<file path="src/rtl/vga_fb_scanout_if.sv">
// Frame-buffer RAM read-port bundle between the scan-out engine and the RAM.
//   ram_read_en     : read enable (address capture stage)
//   ram_output_en   : output-register enable
//   ram_output_rst  : output-register reset
//   ram_read_addr   : read address
//   ram_word        : output-register data returned by the RAM
// master = scan-out engine, slave = RAM read port.
interface vga_fb_scanout_if #(
  parameter int unsigned PIX_W  = 1,
  parameter int unsigned ADDR_W = 15
);
  logic              ram_read_en;
  logic              ram_output_en;
  logic              ram_output_rst;
  logic [ADDR_W-1:0] ram_read_addr;
  logic [PIX_W-1:0]  ram_word;

  modport master (
    output ram_read_en,
    output ram_output_en,
    output ram_output_rst,
    output ram_read_addr,
    input  ram_word
  );

  modport slave (
    input  ram_read_en,
    input  ram_output_en,
    input  ram_output_rst,
    input  ram_read_addr,
    output ram_word
  );
endinterface

</file>
<file path="src/rtl/vga_fb_scanout.sv">
// VGA frame-buffer scan-out engine.
// Generates raster timing, fetches stored pixels in raster order from a RAM
// with a two-stage registered read, and delays the raster flags by two ticks
// so pixel data and sync/enable leave the block aligned.
// Ports:
//   clk, rst_n   : clock, asynchronous active-low reset
//   pix_tick     : pixel-rate clock enable
//   ram          : RAM read port (vga_fb_scanout_if.master)
//   pixel_out    : pixel to pins, zero outside the active area
//   hsync, vsync : active-low syncs
//   de           : display enable
//   frame_start  : one-clk pulse with the first active pixel of a frame
module vga_fb_scanout #(
  parameter int unsigned PIX_W      = 1,
  parameter int unsigned FB_W       = 160,
  parameter int unsigned FB_H       = 120,
  parameter int unsigned SCALE_LOG2 = 2,
  parameter int unsigned H_ACTIVE   = 640,
  parameter int unsigned H_FP       = 16,
  parameter int unsigned H_SYNC     = 96,
  parameter int unsigned H_BP       = 48,
  parameter int unsigned V_ACTIVE   = 480,
  parameter int unsigned V_FP       = 10,
  parameter int unsigned V_SYNC     = 2,
  parameter int unsigned V_BP       = 33,
  parameter int unsigned ADDR_W     = $clog2(FB_W * FB_H)
) (
  input  logic             clk,
  input  logic             rst_n,
  input  logic             pix_tick,
  vga_fb_scanout_if.master ram,
  output logic [PIX_W-1:0] pixel_out,
  output logic             hsync,
  output logic             vsync,
  output logic             de,
  output logic             frame_start
);

  localparam int unsigned H_TOTAL = H_ACTIVE + H_FP + H_SYNC + H_BP;
  localparam int unsigned V_TOTAL = V_ACTIVE + V_FP + V_SYNC + V_BP;
  localparam int unsigned X_W     = $clog2(H_TOTAL);
  localparam int unsigned Y_W     = $clog2(V_TOTAL);

  localparam logic [X_W-1:0] X_ACT      = X_W'(H_ACTIVE);
  localparam logic [X_W-1:0] X_ACT_LAST = X_W'(H_ACTIVE - 1);
  localparam logic [X_W-1:0] X_HS_BEG   = X_W'(H_ACTIVE + H_FP);
  localparam logic [X_W-1:0] X_HS_END   = X_W'(H_ACTIVE + H_FP + H_SYNC);
  localparam logic [X_W-1:0] X_LAST     = X_W'(H_TOTAL - 1);
  localparam logic [Y_W-1:0] Y_ACT      = Y_W'(V_ACTIVE);
  localparam logic [Y_W-1:0] Y_VS_BEG   = Y_W'(V_ACTIVE + V_FP);
  localparam logic [Y_W-1:0] Y_VS_END   = Y_W'(V_ACTIVE + V_FP + V_SYNC);
  localparam logic [Y_W-1:0] Y_LAST     = Y_W'(V_TOTAL - 1);
  localparam logic [Y_W-1:0] Y_MASK     = Y_W'((1 << SCALE_LOG2) - 1);
  localparam logic [ADDR_W-1:0] ROW_STEP = ADDR_W'(FB_W);

  // Pipeline flag order {frame_start, vs, hs, act}; idle = syncs high.
  localparam logic [3:0] PIPE_IDLE = 4'b0110;

  logic [X_W-1:0]    r_x, w_x_nxt;
  logic [Y_W-1:0]    r_y, w_y_nxt;
  logic [ADDR_W-1:0] r_rb, w_rb_nxt;
  logic [ADDR_W-1:0] r_addr, w_addr_nxt;
  logic [3:0]        r_p1, r_p2;

  logic w_act, w_hs, w_vs, w_fs;
  logic w_x_last, w_y_last, w_row_adv, w_nxt_act;

  // Raw raster flags at the counter stage.
  assign w_act    = (r_x < X_ACT) && (r_y < Y_ACT);
  assign w_hs     = ~((r_x >= X_HS_BEG) && (r_x < X_HS_END));
  assign w_vs     = ~((r_y >= Y_VS_BEG) && (r_y < Y_VS_END));
  assign w_fs     = (r_x == '0) && (r_y == '0);
  assign w_x_last = (r_x == X_LAST);
  assign w_y_last = (r_y == Y_LAST);

  // Row base advances after the last screen line covering a stored row.
  assign w_row_adv = w_act && (r_x == X_ACT_LAST) && ((r_y & Y_MASK) == Y_MASK);

  // Next counter position, row base and read address.
  always_comb begin
    w_x_nxt    = r_x + X_W'(1);
    w_y_nxt    = r_y;
    w_rb_nxt   = r_rb;
    w_addr_nxt = r_addr;

    if (w_x_last) begin
      w_x_nxt = '0;
      w_y_nxt = w_y_last ? '0 : r_y + Y_W'(1);
    end

    if (w_x_last && w_y_last) begin
      w_rb_nxt = '0;
    end else if (w_row_adv) begin
      w_rb_nxt = r_rb + ROW_STEP;
    end

    w_nxt_act = (w_x_nxt < X_ACT) && (w_y_nxt < Y_ACT);
    // Blanking holds the last active address.
    if (w_nxt_act) begin
      w_addr_nxt = w_rb_nxt + ADDR_W'(w_x_nxt >> SCALE_LOG2);
    end
  end

  // Counters, address and two-tick flag delay matching the RAM read latency.
  always_ff @(posedge clk or negedge rst_n) begin
    if (!rst_n) begin
      r_x    <= '0;
      r_y    <= '0;
      r_rb   <= '0;
      r_addr <= '0;
      r_p1   <= PIPE_IDLE;
      r_p2   <= PIPE_IDLE;
    end else if (pix_tick) begin
      r_x    <= w_x_nxt;
      r_y    <= w_y_nxt;
      r_rb   <= w_rb_nxt;
      r_addr <= w_addr_nxt;
      r_p1   <= {w_fs, w_vs, w_hs, w_act};
      r_p2   <= r_p1;
    end
  end

  assign ram.ram_read_en    = pix_tick;
  assign ram.ram_output_en  = pix_tick;
  assign ram.ram_output_rst = ~rst_n;
  assign ram.ram_read_addr  = r_addr;

  assign de          = r_p2[0];
  assign hsync       = r_p2[1];
  assign vsync       = r_p2[2];
  // The delayed flag spans a whole tick period; gating trims it to one clk.
  assign frame_start = r_p2[3] & pix_tick;
  assign pixel_out   = de ? ram.ram_word : '0;

endmodule

</file>
<file path="src/flat_wrapper.sv">
// flat-port wrapper written by rule: the top's interface ports become plain ports
module vga_fb_scanout_flat 
#(
  parameter int unsigned PIX_W      = 1,
  parameter int unsigned FB_W       = 160,
  parameter int unsigned FB_H       = 120,
  parameter int unsigned SCALE_LOG2 = 2,
  parameter int unsigned H_ACTIVE   = 640,
  parameter int unsigned H_FP       = 16,
  parameter int unsigned H_SYNC     = 96,
  parameter int unsigned H_BP       = 48,
  parameter int unsigned V_ACTIVE   = 480,
  parameter int unsigned V_FP       = 10,
  parameter int unsigned V_SYNC     = 2,
  parameter int unsigned V_BP       = 33,
  parameter int unsigned ADDR_W     = $clog2(FB_W * FB_H)
)
  (clk, rst_n, pix_tick, pixel_out, hsync, vsync, de, frame_start, ram_ram_read_en, ram_ram_output_en, ram_ram_output_rst, ram_ram_read_addr, ram_ram_word);
  vga_fb_scanout_if #(.PIX_W(PIX_W), .ADDR_W(ADDR_W)) ram_i ();
  input  logic clk;
  input  logic rst_n;
  input  logic pix_tick;
  output logic [PIX_W-1:0] pixel_out;
  output logic hsync;
  output logic vsync;
  output logic de;
  output logic frame_start;
  output wire logic [$bits(ram_i.ram_read_en)-1:0] ram_ram_read_en;
  output wire logic [$bits(ram_i.ram_output_en)-1:0] ram_ram_output_en;
  output wire logic [$bits(ram_i.ram_output_rst)-1:0] ram_ram_output_rst;
  output wire logic [$bits(ram_i.ram_read_addr)-1:0] ram_ram_read_addr;
  input wire logic [$bits(ram_i.ram_word)-1:0] ram_ram_word;
  assign ram_ram_read_en = ram_i.ram_read_en;
  assign ram_ram_output_en = ram_i.ram_output_en;
  assign ram_ram_output_rst = ram_i.ram_output_rst;
  assign ram_ram_read_addr = ram_i.ram_read_addr;
  assign ram_i.ram_word = ram_ram_word;
  vga_fb_scanout #(.PIX_W(PIX_W), .FB_W(FB_W), .FB_H(FB_H), .SCALE_LOG2(SCALE_LOG2), .H_ACTIVE(H_ACTIVE), .H_FP(H_FP), .H_SYNC(H_SYNC), .H_BP(H_BP), .V_ACTIVE(V_ACTIVE), .V_FP(V_FP), .V_SYNC(V_SYNC), .V_BP(V_BP), .ADDR_W(ADDR_W)) u_core (.clk(clk), .rst_n(rst_n), .pix_tick(pix_tick), .ram(ram_i), .pixel_out(pixel_out), .hsync(hsync), .vsync(vsync), .de(de), .frame_start(frame_start));
endmodule
</file>
<file path="config.mk">
export PLATFORM = ihp-sg13g2
export DESIGN_NAME = vga_fb_scanout_flat
export DESIGN_NICKNAME = d
export VERILOG_FILES = /design/src/rtl/vga_fb_scanout_if.sv /design/src/rtl/vga_fb_scanout.sv /design/src/flat_wrapper.sv
export SDC_FILE = /design/constraint.sdc
export NUM_CORES = 1
export LEC_CHECK = 0
export BUFFER_PORTS_ARGS = -buffer_cell sg13g2_buf_2
export CORE_AREA = 20 20 154 184
export DETAILED_ROUTE_END_ITERATION = 7
export DIE_AREA = 0 0 174 204
export PLACE_DENSITY = 0.59
export SLEW_MARGIN = 20
export SYNTH_ARGS = -nofsm -noshare
export SYNTH_HDL_FRONTEND = slang
export SYNTH_SLANG_ARGS = --single-unit
</file>
<file path="constraint.sdc">
create_clock -name clk -period 2.05 [get_ports clk]
set_input_delay 0.1025 -clock clk [delete_from_list [all_inputs] [get_ports clk]]
set_output_delay 0.1025 -clock clk [all_outputs]
set_load 0.03 [all_outputs]
</file>
==> results.md <==
Status:
- The flow ran to the end, but the final reports show violations.
- The checks that failed: max-fanout violations.

Clock tree:
- The later pin in the worst-skew pair is clocked with a latency of about 0.29 ns.
- In this run, CTS created clock tree buffers numbering 17.
- The deepest level of the CTS H-tree is 4.
- TritonCTS built the clock tree.
- After clock tree synthesis, the clock-pin slew on the worst setup and hold paths is 0.03 ns.
- The clock root buffer master is sg13g2_buf_8.
- The clock passes through at most 2 buffers.
- The number of sinks driven by the clock tree is 58.

Critical path:
- The slowest stage of the critical path is the sg13g2_or4_1 cell.
- The critical-path maximum fanout is 7.
- The signal on the critical path passes through and4_1 > or4_1 > nor3_2 > and4_1 > and2_1 > nand2_1 > xnor2_1 > nand2_1 > or4_1 > nand3_1.
- The largest single stage delay on the critical path is ~0.27 ns.
- The endpoint required time on the critical path is roughly 2.2 ns.
- At the worst endpoint, the arrival time is roughly 2.1 ns.
- The worst setup path is of the flip-flop to flip-flop kind.
- The endpoint kind of the worst setup timing path is a flip-flop.
- The worst setup path is launched from a flip-flop.

Power:
- Cell internal power was estimated by the tool at 3.22 mW.
- The clock network burns between 30% and 40% of the power.
- The worst IR drop on VDD is between 10 and 15 mV.
- The overall power after layout is about 4.2 mW.
- Summed over all nets, the switching power comes to 948 uW.
- Sequential cells burn a little over two fifths of the power.
- Dividing total power by cell area gives a power density of 548 nW/um^2.
- Of the total power, the share spent switching nets is a little under a quarter.
- The share of total power in combinational logic is between 15 and 20%.
- The cell leakage power is between 800 and 900 nW.

Layout:
- The share of cells above drive strength 1 is between 10% and 20%.
- The layout has ~1400 filler cells.
- After routing the design area is roughly 7600 um^2.
- At the end of the flow, the number of nets in the layout was 480.
- The number of antenna cells inserted is 0.
- Once layout is complete, the cells apart from fillers number 480.
- From synthesis to final layout, the design area changed by 12.9%.
- Summing all flip-flop and latch instances after layout gives 2840 um^2.
- Cells fill between 30% and 40% of the core in the end.
- The area of the multi-input gates is around 3300 um^2.

Synthesis:
- After synthesis the cells add up to a little under 7000 um^2.
- For this run, the number of Yosys warnings is 1.
- The fraction of the yosys area taken by sequential cells is roughly 42%.
- The number of distinct standard cells referenced by the synthesized netlist is 39.
- The post-synthesis instance total is between 400 and 500.
- The number of nets produced by synthesis is approximately 430.
- Counting flops and latches in the post-synthesis netlist gives between 50 and 60.
- The post-synthesis average cell area is 15.9 um^2.

Detailed routing:
- The total routed wirelength is 11700 um.
- For this block, the initial DRC count from the detailed router was 110.
- Dividing the detail-routed wire length by the instance count gives around 24 um.
- The routed layout has roughly 3100 vias.
- After detailed routing, the number of vias per cell comes to 6.38.
- In the detailed route, the total length drawn on Metal4 is roughly 240 um.
- The post-route DRC violation count is 0.
- The detail route stage leaves a number of antenna-violating nets equal to 0.
- The detailed-routing iteration count for the pre-antenna-repair pass is 4.
- The routed design uses between 4000 and 5000 um of Metal3 wire.
- The post-route Metal2 wirelength is 6840 um.

Floorplanning:
- The number of primary I/O pins is 27.
- After floorplanning, the core was divided into 42 placement rows.
- Measured along the x axis, the die boundary spans around 170 um.
- The number of tap cells added at floorplan is 0.
- The floorplan step defined a die boundary enclosing ~35000 um^2.
- The starting density of the core is between 30% and 40%.
- The die boundary height is 204 um.
- The area of the placeable core is approximately 21000 um^2.

Place:
- The cell area after placement is 6770 um^2.
- The count of buffers added on input and output ports is 26.
- The final RePlAce weighted congestion is approximately 0.5.
- The cell count after placement is 450.
- Detailed placement finished with a half-perimeter wire length of approximately 8900 um.
- The pre-CTS worst setup slack is 0.0202 ns.

STA:
- In this run the tightest slew margin relative to its limit is just under 90%.
- Setup slack on the critical path of the routed design comes to between 0.1 and 0.15 ns.
- The final hold violation count is 0.
- The final critical delay including setup and external delays is approximately 1.9 ns.
- For the pin with the worst max-slew slack, the measured transition is 0.323 ns.
- Setup repair after global routing left no endpoint under its margin.
- On the final layout, the worst hold slack is approximately 0.046 ns.
- The number of max-fanout violations in the final report is 1.
- Setup violations remaining at the end of the flow were counted as 0.
- The share of the clock period used by the worst path is ~95%.
- Summed over all failing endpoints, the final setup total negative slack is 0 ns.
- The number of slew-limit violations in the final report is 0.
- Timing would allow up to around 500 MHz.
- The setup clock skew after layout is 0.00565 ns.

Global route:
- The global-route congestion overflow total is 0.
- The number of global-route vias before repair is between 3000 and 4000.
- Entering global routing, the biggest net connects 17 pins.
- The first-pass GRT wire length is roughly 19000 um.
- The overall routing resource usage is 4.60%.
- The number of antenna violations at the first check in global routing was 0.

Flow run:
- The max-capacitance violation count is 0.

Hold path:
- The min-delay analysis places its worst path in the category primary input to async pin.
[worst max-delay path: cells and delay by family (launching register included)]
| kind | cells | cell delay, ns |
|---|---|---|
| and+or+nand+nor | 9 | 1.53 |
| DFF | 1 | 0.22 |
| xor gates and xnor gates | 1 | 0.08 |
[final timing paths]
check                                    start                      endpoint  slack [ns]  cells after the start
worst max-delay path             u_core.r_y[6]  u_core.ram.ram_read_addr[14]        0.11                     10
worst min-delay path                     rst_n                u_core.r_p2[0]        0.05                      1
worst max register to register   u_core.r_y[6]  u_core.ram.ram_read_addr[14]        0.11                     10
worst min register to register  u_core.r_rb[4]                u_core.r_rb[4]        0.28                      1
max in group asynchronous                rst_n               u_core.r_rb[11]        1.42                      4
min in group clk                u_core.r_rb[4]                u_core.r_rb[4]        0.28                      1
[per-layer routing]
metal | global-route usage [%] | vias to the layer above | part of all wire [%]
Metal1 | - | 1608 | -
Metal2 | 12.7 | 1385 | 58
Metal3 | 6.49 | 67 | 39
Metal4 | 0 | 2 | 2.1
Metal5 | 0 | - | 0.20
[registers in the layout, summed over array words and instances (netlist names)]
signal                    cells
u_core.r_rb                  15
u_core.ram.ram_read_addr     15
u_core.r_x                   10
u_core.r_y                   10
u_core.r_p1                   4
u_core.r_p2                   4
[cells in the mapped netlist]
library cell	count	share of area, %
sg13g2_nor4_2	2	0.65
sg13g2_nor2_1	23	2.5
sg13g2_a221oi_1	4	0.86
sg13g2_nor2b_1	5	0.67
sg13g2_nand2_1	43	4.6
sg13g2_nand3_1	13	1.7
sg13g2_buf_4	7	1.5
sg13g2_buf_8	5	1.7
sg13g2_nor4_1	6	0.97
sg13g2_nand2b_1	4	0.54
sg13g2_dfrbpq_1	58	42
sg13g2_a21oi_2	1	0.22
sg13g2_a21o_1	5	0.94
sg13g2_or2_1	5	0.67
sg13g2_nand3b_1	4	0.75
sg13g2_a21o_2	3	0.65
sg13g2_nor3_1	16	2.2
sg13g2_a22oi_1	9	1.4
sg13g2_mux2_1	16	4.3
sg13g2_inv_1	15	1.2
sg13g2_nand4_1	11	1.8
sg13g2_nand2_2	1	0.16
sg13g2_nor2_2	2	0.32
sg13g2_or3_1	1	0.19
sg13g2_o21ai_1	33	4.4
sg13g2_xnor2_1	26	5.6
sg13g2_and3_1	4	0.75
sg13g2_nor2b_2	1	0.19
sg13g2_buf_2	10	1.3
sg13g2_a21oi_1	20	2.7
sg13g2_and4_1	8	1.7
sg13g2_buf_16	2	1.3
sg13g2_and2_2	1	0.16
sg13g2_xor2_1	13	2.8
sg13g2_nor3_2	2	0.48
sg13g2_buf_1	19	2.0
sg13g2_and3_2	1	0.19
sg13g2_or4_1	4	0.86
sg13g2_and2_1	20	2.7
[logic make-up (layout without fill, tap and decap cells)]
group / after synthesis / count (layout) / share of synthesized area [%]
buf+inv: 58 / 115 / 9.20
compound gates: 75 / 75 / 11.2
flops: 58 / 58 / 42.1
xor+xnor: 39 / 39 / 8.39
mux: 16 / 16 / 4.30
simple gates: 177 / 177 / 24.7
[power groups by stage]
stage               registers (mW)  clock network, mW  logic [mW]
floorplan                     1.87                  0       0.655
global placement              1.84                  0       0.729
detailed placement            1.85                  0       0.742
CTS                           1.84               1.63       0.743
global route                  1.85               1.68       0.812
finish                        1.83               1.60       0.739
[final cells by class]
class / instances / area share, %
repair buffers: 77 / 8.24
clock inverters: 6 / 0.429
clock buffers: 17 / 9.84
flip-flops and latches: 58 / 37.3
inverters: 15 / 1.07
multi-input cells: 307 / 43.1
[cells in the final DEF, fill, tap and decap left out, types with 16 or more instances in the layout]
| cell type | count |
|---|---|
| sg13g2_nor2_1 | 23 |
| sg13g2_o21ai_1 | 33 |
| sg13g2_buf_2 | 29 |
| sg13g2_mux2_1 | 16 |
| sg13g2_xnor2_1 | 26 |
| sg13g2_buf_1 | 46 |
| sg13g2_inv_1 | 21 |
| sg13g2_dfrbpq_1 | 58 |
| sg13g2_nand2_1 | 43 |
| sg13g2_buf_16 | 16 |
| sg13g2_nor3_1 | 16 |
| sg13g2_and2_1 | 20 |
| sg13g2_a21oi_1 | 20 |
[what timing repair did]
action | 4_1_cts | 5_1_grt
setup buffers | 0 | 6
hold endpoints to repair | 1 | 0
endpoints found under the setup margin | 0 | 13
hold buffers | 1 | 0
resized for setup | 0 | 1
No activity file was read; power rests on OpenSTA's default activity.
